===== config.mk =====
export PLATFORM = ihp-sg13g2
export DESIGN_NAME = flit_checksum_unit
export DESIGN_NICKNAME = d
export VERILOG_FILES = /design/src/rtl/flit_checksum_unit_pkg.sv /design/src/rtl/flit_checksum_unit_fold.sv /design/src/rtl/flit_checksum_unit.sv
export SDC_FILE = /design/constraint.sdc
export NUM_CORES = 1
export LEC_CHECK = 0
export ABC_AREA = 1
export BUFFER_PORTS_ARGS = -buffer_cell sg13g2_buf_2
export CAP_MARGIN = 20
export CELL_PAD_IN_SITES_DETAIL_PLACEMENT = 1
export CELL_PAD_IN_SITES_GLOBAL_PLACEMENT = 1
export CORE_UTILIZATION = 44
export CTS_CLUSTER_SIZE = 8
export DETAILED_ROUTE_END_ITERATION = 16
export GPL_TIMING_DRIVEN = 1
export PLACE_DENSITY = 0.87
export REMOVE_ABC_BUFFERS = 1
export SKIP_LAST_GASP = 1
export SLEW_MARGIN = 20
export SYNTH_ARGS = -nofsm -noshare
export SYNTH_HDL_FRONTEND = slang
export SYNTH_SLANG_ARGS = --single-unit
export TNS_END_PERCENT = 30

===== constraint.sdc =====
create_clock -name clk -period 3.5 [get_ports clk]
set_input_delay 0 -clock clk [delete_from_list [all_inputs] [get_ports clk]]
set_output_delay 0 -clock clk [all_outputs]
set_load 0.02 [all_outputs]

===== src/rtl/flit_checksum_unit_pkg.sv =====
// Shared types, default field widths and helpers for the NoC flit checksum engine.
package flit_checksum_unit_pkg;

    localparam int DEF_HEADER_W  = 16;
    localparam int DEF_PAYLOAD_W = 40;
    localparam int DEF_CSUM_W    = 8;
    localparam int DEF_DATA_W    = DEF_HEADER_W + DEF_PAYLOAD_W;
    localparam int DEF_FLIT_W    = DEF_DATA_W + DEF_CSUM_W;

    typedef logic [DEF_FLIT_W-1:0] flit_t;
    typedef logic [DEF_CSUM_W-1:0] checksum_t;

    typedef enum logic { CSUM_XOR = 1'b0, CSUM_ONES = 1'b1 } csum_algo_e;
    typedef enum logic { MODE_GEN = 1'b0, MODE_CHK = 1'b1 } mode_e;
    typedef enum logic [1:0] { ST_IDLE, ST_CALC, ST_OUT } state_e;

    function automatic int ceil_div(input int num, input int den);
        return (num + den - 1) / den;
    endfunction

endpackage


===== src/rtl/flit_checksum_unit_fold.sv =====
// Combinational fold of one group of chunks (chunk 0 in the MSB slot) into the
// running checksum accumulator, either XOR or ones'-complement with end-around carry.
module checksum_fold_comb
    import flit_checksum_unit_pkg::*;
#(
    parameter int         CSUM_W           = DEF_CSUM_W,
    parameter int         CHUNKS_PER_CYCLE = 2,
    parameter csum_algo_e ALGO             = CSUM_ONES
) (
    input  logic [CSUM_W-1:0]                  acc,
    input  logic [CHUNKS_PER_CYCLE*CSUM_W-1:0] chunks,
    output logic [CSUM_W-1:0]                  acc_next
);

    logic [CSUM_W-1:0] chunk;
    logic [CSUM_W:0]   sum;

    // Each chunk's carry-out is wrapped back into the LSB before the next chunk is added.
    always_comb begin
        acc_next = acc;
        chunk    = '0;
        sum      = '0;
        for (int i = 0; i < CHUNKS_PER_CYCLE; i++) begin
            chunk = chunks[(CHUNKS_PER_CYCLE-1-i)*CSUM_W +: CSUM_W];
            if (ALGO == CSUM_XOR) begin
                acc_next = acc_next ^ chunk;
            end else begin
                sum      = {1'b0, acc_next} + {1'b0, chunk};
                acc_next = sum[CSUM_W-1:0] + CSUM_W'(sum[CSUM_W]);
            end
        end
    end

endmodule


===== src/rtl/flit_checksum_unit.sv =====
// Sequential flit checksum engine: generates (GEN) or verifies (CHK) the trailing
// checksum over a valid/ready link, with optional drop of corrupt flits and an error counter.
module flit_checksum_unit
    import flit_checksum_unit_pkg::*;
#(
    parameter int         HEADER_W         = DEF_HEADER_W,
    parameter int         PAYLOAD_W        = DEF_PAYLOAD_W,
    parameter int         CSUM_W           = DEF_CSUM_W,
    parameter int         CHUNKS_PER_CYCLE = 2,
    parameter csum_algo_e ALGO             = CSUM_ONES,
    parameter bit         DROP_BAD         = 1'b1,
    parameter int         ERR_CNT_W        = 16
) (
    input  logic                                 clk,
    input  logic                                 rst_n,
    input  logic                                 mode_i,
    input  logic                                 in_valid_i,
    output logic                                 in_ready_o,
    input  logic [HEADER_W+PAYLOAD_W+CSUM_W-1:0] in_flit_i,
    output logic                                 out_valid_o,
    input  logic                                 out_ready_i,
    output logic [HEADER_W+PAYLOAD_W+CSUM_W-1:0] out_flit_o,
    output logic                                 out_err_o,
    output logic                                 err_pulse_o,
    output logic [ERR_CNT_W-1:0]                 err_cnt_o,
    input  logic                                 err_clr_i
);

    localparam int DATA_W  = HEADER_W + PAYLOAD_W;
    localparam int FLIT_W  = DATA_W + CSUM_W;
    localparam int NCHUNK  = ceil_div(DATA_W, CSUM_W);
    localparam int N_ITER  = ceil_div(NCHUNK, CHUNKS_PER_CYCLE);
    localparam int PAD_W   = NCHUNK * CSUM_W;
    localparam int GROUP_W = CHUNKS_PER_CYCLE * CSUM_W;
    localparam int SLOT_W  = N_ITER * GROUP_W;
    localparam int ITER_W  = (N_ITER > 1) ? $clog2(N_ITER) : 1;
    localparam logic [ITER_W-1:0] LAST_ITER = ITER_W'(N_ITER - 1);

    state_e               state;
    state_e               state_next;
    mode_e                mode_q;
    logic [DATA_W-1:0]    data_q;
    logic [CSUM_W-1:0]    rx_csum_q;
    logic [CSUM_W-1:0]    csum_q;
    logic [CSUM_W-1:0]    acc;
    logic [CSUM_W-1:0]    acc_next;
    logic [CSUM_W-1:0]    csum_final;
    logic [PAD_W-1:0]     pad_in;
    logic [SLOT_W-1:0]    slots_in;
    logic [SLOT_W-1:0]    work;
    logic [ITER_W-1:0]    iter;
    logic [ERR_CNT_W-1:0] err_cnt_q;
    logic                 err_q;
    logic                 err_pulse_q;
    logic                 mismatch;
    logic                 last_iter;
    logic                 accept_in;

    // Zero-pad the data at the MSB end to whole chunks, then append empty chunk slots
    // at the LSB end so the final group is always full width.
    always_comb begin
        pad_in             = '0;
        pad_in[DATA_W-1:0] = in_flit_i[FLIT_W-1:CSUM_W];
        slots_in           = '0;
        slots_in[SLOT_W-1 -: PAD_W] = pad_in;
    end

    checksum_fold_comb #(
        .CSUM_W          (CSUM_W),
        .CHUNKS_PER_CYCLE(CHUNKS_PER_CYCLE),
        .ALGO            (ALGO)
    ) u_fold (
        .acc     (acc),
        .chunks  (work[SLOT_W-1 -: GROUP_W]),
        .acc_next(acc_next)
    );

    assign csum_final = (ALGO == CSUM_ONES) ? ~acc_next : acc_next;
    assign mismatch   = (mode_q == MODE_CHK) && (csum_final != rx_csum_q);
    assign last_iter  = (iter == LAST_ITER);

    always_ff @(posedge clk or negedge rst_n) begin
        if (!rst_n) begin
            state <= ST_IDLE;
        end else begin
            state <= state_next;
        end
    end

    always_comb begin
        state_next  = state;
        in_ready_o  = 1'b0;
        out_valid_o = 1'b0;
        accept_in   = 1'b0;
        unique case (state)
            ST_IDLE: begin
                in_ready_o = 1'b1;
                if (in_valid_i) begin
                    accept_in  = 1'b1;
                    state_next = ST_CALC;
                end
            end
            ST_CALC: begin
                if (last_iter) begin
                    state_next = (mismatch && DROP_BAD) ? ST_IDLE : ST_OUT;
                end
            end
            ST_OUT: begin
                out_valid_o = 1'b1;
                if (out_ready_i) begin
                    state_next = ST_IDLE;
                end
            end
            default: state_next = ST_IDLE;
        endcase
    end

    // The pulse is raised on the last CALC edge, so it lines up with the first OUT
    // cycle when forwarding and with the return to IDLE when dropping.
    always_ff @(posedge clk or negedge rst_n) begin
        if (!rst_n) begin
            data_q      <= '0;
            rx_csum_q   <= '0;
            csum_q      <= '0;
            acc         <= '0;
            work        <= '0;
            iter        <= '0;
            mode_q      <= MODE_GEN;
            err_q       <= 1'b0;
            err_pulse_q <= 1'b0;
        end else begin
            err_pulse_q <= 1'b0;
            if (accept_in) begin
                data_q    <= in_flit_i[FLIT_W-1:CSUM_W];
                rx_csum_q <= in_flit_i[CSUM_W-1:0];
                mode_q    <= mode_e'(mode_i);
                acc       <= '0;
                iter      <= '0;
                work      <= slots_in;
            end else if (state == ST_CALC) begin
                acc  <= acc_next;
                iter <= iter + 1'b1;
                work <= work << GROUP_W;
                if (last_iter) begin
                    csum_q      <= csum_final;
                    err_q       <= mismatch;
                    err_pulse_q <= mismatch;
                end
            end
        end
    end

    always_ff @(posedge clk or negedge rst_n) begin
        if (!rst_n) begin
            err_cnt_q <= '0;
        end else if (err_clr_i) begin
            err_cnt_q <= '0;
        end else if (err_pulse_q && (err_cnt_q != '1)) begin
            err_cnt_q <= err_cnt_q + 1'b1;
        end
    end

    assign out_flit_o  = {data_q, csum_q};
    assign out_err_o   = out_valid_o & err_q;
    assign err_pulse_o = err_pulse_q;
    assign err_cnt_o   = err_cnt_q;

endmodule


# [After elaboration in Yosys (flattened, before gate mapping)]
# Index checks and enable logic that the tools add are counted.
[word_totals] ff_bits=167 input_bits=70 output_inout_bits=84 wordCells=55
[classes] n_addsub=6 eq_ne=8 n_mux=20 bitwise_logic=3 n_reduce_logical=7
[op_table] op="64-bit 2-to-1 mux" n=2
[op_table] op="16-bit 2-to-1 mux" n=2
[op_table] op="8-bit by 8-bit adder with 9-bit output" n=2
[op_table] op="16-bit by 1-bit adder with 16-bit output, second input constant" n=1
[op_table] op="8-bit by 1-bit adder with 8-bit output" n=2
[op_table] op="8-bit 2-to-1 mux" n=2
[op_table] op="16-bit != test, second input constant" n=1
[op_table] op="2-bit 2-to-1 mux" n=6
[op_table] op="8-bit != test" n=1
[op_table] op="8-bit inverter" n=1
[op_table] op="1-bit 2-to-1 mux" n=7
[op_table] op="2-bit != test, second input constant" n=3
[op_table] op="2-bit case mux with 3 select lines" n=1
[op_table] op="3-bit AND reduction" n=2
[op_table] op="2-bit equality test, second input constant" n=2
[op_table] op="2-bit nonzero test" n=2
[op_table] op="2-bit by 1-bit adder with 2-bit output, second input constant" n=1
[op_table] op="2-bit by 1-bit equality test with 1-bit output, second input constant" n=1
[op_table] op="1-bit logical AND" n=2
[op_table] op="2-bit logical NOT" n=1
[op_table] op="1-bit bitwise AND" n=1
[op_table] op="1-bit inverter" n=1

# [Depth between registers and ports, before layout]
[logic_depth] word_depth=10 ltp_mapped=43 ltp_nobuf=42

# [Cells and area by module]
# Synthesis repeated with hierarchy kept, for this count alone.
[unflattened] hier_cells=820 area_unflattened_um2=13483.2
[by_module_without_submodules] mod="flit_checksum_unit" instances=1 cells_each=707 area_per_inst_um2=12289.3 seq_area_each_um2=7789.2
[by_module_without_submodules] mod="checksum_fold_comb" instances=1 cells_each=113 area_per_inst_um2=1193.9 seq_area_each_um2=0.0

# [Least setup slack after synthesis]
# No wires, ideal clock.
[synth_path] path_type="reg2reg" from="register work[56]" to="register state[1]" setup_time_ns=0.118 arrival_time_ns=2.825 required_time_ns=3.382 path_slack_ns=0.557 stages_incl_launch_ff=38 n_path_buf=0 period_less_slack_ns=2.943 path_cell_list="dfrbpq_1 > nand2_2 > o21ai_1 > nand2_2 > nand2_2 > nand2_2 > nand2_2 > nand2_2 > nand2_2 > nand2_2 > nand2_2 > nand2_2 > nand2_2 > nand2_2 > nand2_2 > nand3_1 > nand2b_2 > nand2b_2 > [... 2 more ...] > xnor2_1 > xnor2_1 > nand2_1 > nand2_1 > nand2_2 > nand2_2 > nand4_1 > nor2_1 > nand2_2 > nand2_1 > nand2_2 > nand2_2 > nand2_2 > nor2_2 > nand3_1 > nand2_1 > nand2_2 > nand2_2"
[synth_via] elab_chain_len=10
[synth_lines] element="start: declaration" line="flit_checksum_unit.sv:50" source="logic [SLOT_W-1:0] work;"
[synth_lines] element="start signal: assignment" line="flit_checksum_unit.sv:139" source="work <= slots_in;"
[synth_lines] element="start signal: assignment" line="flit_checksum_unit.sv:143" source="work <= work << GROUP_W;"
[synth_lines] element="8-bit by 8-bit adder with 9-bit output" line="flit_checksum_unit_fold.sv:28" source="sum = {1'b0, acc_next} + {1'b0, chunk};"
[synth_lines] element="8-bit by 1-bit adder with 8-bit output" line="flit_checksum_unit_fold.sv:29" source="acc_next = sum[CSUM_W-1:0] + CSUM_W'(sum[CSUM_W]);"
[synth_lines] element="8-bit by 8-bit adder with 9-bit output" line="flit_checksum_unit_fold.sv:28"
[synth_lines] element="8-bit by 1-bit adder with 8-bit output" line="flit_checksum_unit_fold.sv:29"
[synth_lines] element="8-bit inverter" line="flit_checksum_unit.sv:78" source="assign csum_final = (ALGO == CSUM_ONES) ? ~acc_next : acc_next;"
[synth_lines] element="8-bit != test" line="flit_checksum_unit.sv:79" source="assign mismatch = (mode_q == MODE_CHK) && (csum_final != rx_csum_q);"
[synth_lines] element="1-bit logical AND" line="flit_checksum_unit.sv:79"
[synth_lines] element="2-bit 2-to-1 mux" line="flit_checksum_unit.sv:105" source="state_next = (mismatch && DROP_BAD) ? ST_IDLE : ST_OUT;"
[synth_lines] element="2-bit 2-to-1 mux" line="flit_checksum_unit.sv:104" source="if (last_iter) begin"
[synth_lines] element="2-bit case mux with 3 select lines" line="flit_checksum_unit.sv:95" source="unique case (state)"
[synth_lines] element="end signal: assignment" line="flit_checksum_unit.sv:86" source="state <= state_next;"
[synth_lines] element="end: declaration" line="flit_checksum_unit.sv:39" source="state_e state;"
# Every way passes these cells. The select of a mux whose other input is x is not followed.
# A chain may end at the register's enable or synchronous reset.

# [Worst setup path in the final report]
# Ends and elaborated chain as after synthesis.

==> impl_results.md <==
- GRT overflow: 0
- DR vias: 6,760
- DRT iter0 DRCs: 268
- #FFs+latches synth: 159
- Arrival @ worst endpoint: 3570 ps
- Worst Tran Pin Value: 260 ps
- Worst reg2reg path endpoint: state[1]
- Post-synthesis sequential area ratio: 57.6%
- Highest-delay cell along the critical path: dfrbpq_2
- First-pass GRT wire length: 51.2 mm
- Remaining routing DRC violations: 0
- Clock transition at path regs: 30 ps
- GRT busiest layer: Metal2
- DR vias/cell: 5.80
- Sum Neg Setup Slack: 0 ps
- Max Slew Vio Count: 0
- HPWL after DPL: 22.5 mm
- Synth warn: 1
- Final hold violations: 0
- Cell Area, Synth: 0.0135 mm^2
- Routing usage on Metal3: 14.4%
- Antenna diodes: 0
- Mapped Avg Cell Area: 16.2 um^2
- Vias in the first global route: 7,245
- Worst setup path end: state[1]
- TritonRoute pass-1 iters: 6
- Outcome: finished with violations
- Crit Path Category: reg2reg
- Crit start category: register
- Max-fanout violation count: 1
- RD Place Congestion: 0.535
- CTS Buf Count: 49
- Io pins: 154
- Max-cap violations: 0
- Port Buffers: 153
- Metal2 Resource Use GR: 26.8%
- Cells after Synth: 833
- CTS tree: built
- Post-Route WL: 33.6 mm
- Clock Path Buffers: 3
- Die Height: 210 um
- Hold Path Class: in2reg
- Largest net degree at the start of global routing: 17
- H-tree Lvls: 5
- Slew Limit Headroom: 89.6%
- Crit path required time: 3740 ps
- Violated checks: max-fanout violations
- Global Route Metal4 Usage: 0.452%
- Critical Path End Type: register
- Tcrit/Tclk final: 95.0%
- Routed Antenna Nets: 0
- FILL cells: 1,980
- Rows: 46
- Simple-gate share of the synthesized area: 14.9%
- Skew final: 10.8 ps
- Final setup violation count: 0
- Mux cell area share after synthesis: 2.82%
- Peak Freq: 301 MHz
- Largest family of logic cells by synthesized area: simple AND/OR/NAND/NOR gates
- CP max stage delay: 210 ps
- FF-to-FF path depth: 37
- Die W: 210 um
- # Taps: 0
- Initial antenna violation count: 0
- XOR/XNOR Fraction of Synth Area: 3.65%
- Die area: 0.0442 mm^2
- Fin nets: 1,236
- Gr usage total: 10.0%
- Reg2Reg Setup Slack: 170 ps
- Per-cell routed wire length: 28.8 um
- Later-pin clock latency in the skew report: 370 ps
- CORE AREA: 0.0304 mm^2
- CTS Sinks: 159
- Cell mode on critical path: nand2_2
- R2r startpoint: work[56]
- Final worst path period need: 3330 ps
- RSZ-0062 raised after global routing: true
- Clock root buffer: buf_8
- Worst-path fanout max: 5
- Crit path from: work[56]
- Area fraction in compound gates after synthesis: 12.9%
- Starting Density: 44.5%
- Distinct cells, synth: 24
- Area grow syn2layout: 33.3%
- Ratio of cells with drive above 1 in the final layout: 21.6%
synthesized netlist by cell type (all sizes together):
cell type    n  area [um^2]
a21o         3         38.1
a21oi       16          145
a22oi       39          423
and2         1         9.07
buf         34          249
dfrbpq     159         7790
inv        156          849
mux2        21          381
nand2      166         1300
nand2b      14          154
nand3       22          200
nand3b       2         25.4
nand4        2         21.8
nor2        35          269
nor2b        2         18.1
nor3         2         25.4
o21ai      125         1130
xnor2       12          174
xor2        22          319
layer usage:
metal   vias up  routed length [um]
Metal4        0                 942
Metal3      123               13400
Metal1     3442                   -
Metal2     3195               19300
Metal5        -                   0
worst max-delay path: cells and delay by family (launching register included):
kind | cells | cell delay [ps]
compound gates | 1 | 160
xor+xnor | 2 | 260
buf+inv | 2 | 250
flops | 1 | 210
simple gates | 32 | 2320
stage by stage:
| step | setup WS (ps) | hold slack (ps) | utilization [%] | cell area [um^2] | cells |
|---|---|---|---|---|---|
| 2_1_floorplan | -1120 | 52.7 | - | 13300 | 799 |
| 3_3_place_gp | 342 | 124 | 50.0 | 15200 | 1026 |
| 3_5_place_dp | 92.5 | 126 | 50.0 | 15200 | 1026 |
| 4_1_cts | 38.8 | 101 | 58.7 | 17800 | 1145 |
| 5_1_grt | -111 | 96.6 | 59.3 | 18000 | 1165 |
| 6_report | 175 | 119 | 59.3 | 18000 | 1165 |
sequential cells by signal (all words and copies together) (netlist names):
register and flops:
work 56, iter 2, data_q 56, csum_q 8, mode_q 1, err_q 1
err_cnt_o 16, rx_csum_q 8, err_pulse_o 1, acc 8, state 2
cell type report:
type                    count  area [um^2]  share of cell area, %
clock inverters             1         5.44                 0.0302
multi-input cells         484         4670                   25.9
repair buffers            316         3200                   17.8
flip-flops and latches    159         7790                   43.2
inverters                 156          849                   4.71
clock buffers              49         1500                   8.35
placed cells by master (no fill, tap or decap), types with 3 or more instances in the layout:
cell type and n:
nand2b_2 5, a21oi_1 15, nand2_2 32, nor2_2 5
mux2_1 21, nand2b_1 9, o21ai_1 125, buf_2 157
nand2_1 134, buf_16 16, dfrbpq_1 157, buf_1 90
nor2_1 30, buf_8 33, inv_1 157, a21o_1 3
xor2_1 22, a22oi_1 39, nand3_1 22, dlygate4sd3_1 69
xnor2_1 12
cell families (layout without fill, tap and decap cells):
logic type / count (synthesis) / in the layout
AOI/OAI and AO/OA: 183 / 183
DFF: 159 / 159
and+or+nand+nor: 246 / 246
xor gates and xnor gates: 34 / 34
buffers and inverters: 190 / 522
muxes: 21 / 21
worst min path at each step:
stage	from	end	slack (ps)	depth (start not counted)
after detailed placement	err_clr_i	err_cnt_o[15]	130	2
after floorplan	err_clr_i	err_cnt_o[15]	50	1
final	err_clr_i	err_cnt_o[15]	120	3
after global routing	err_clr_i	err_cnt_o[15]	100	3
after CTS	err_clr_i	err_cnt_o[15]	100	3
after global placement	err_clr_i	err_cnt_o[15]	120	2
timing repair:
item / 4_1_cts / 5_1_grt
gates resized for setup: 0 / 15
setup buffers: 0 / 20
endpoints found under the hold margin: 129 / 0
setup endpoints to repair: 0 / 12
hold buffers: 69 / 0
Power is left out: the tool's default activity adds up to more than one toggle a clock period on the data nets, which glitch-free logic cannot reach.
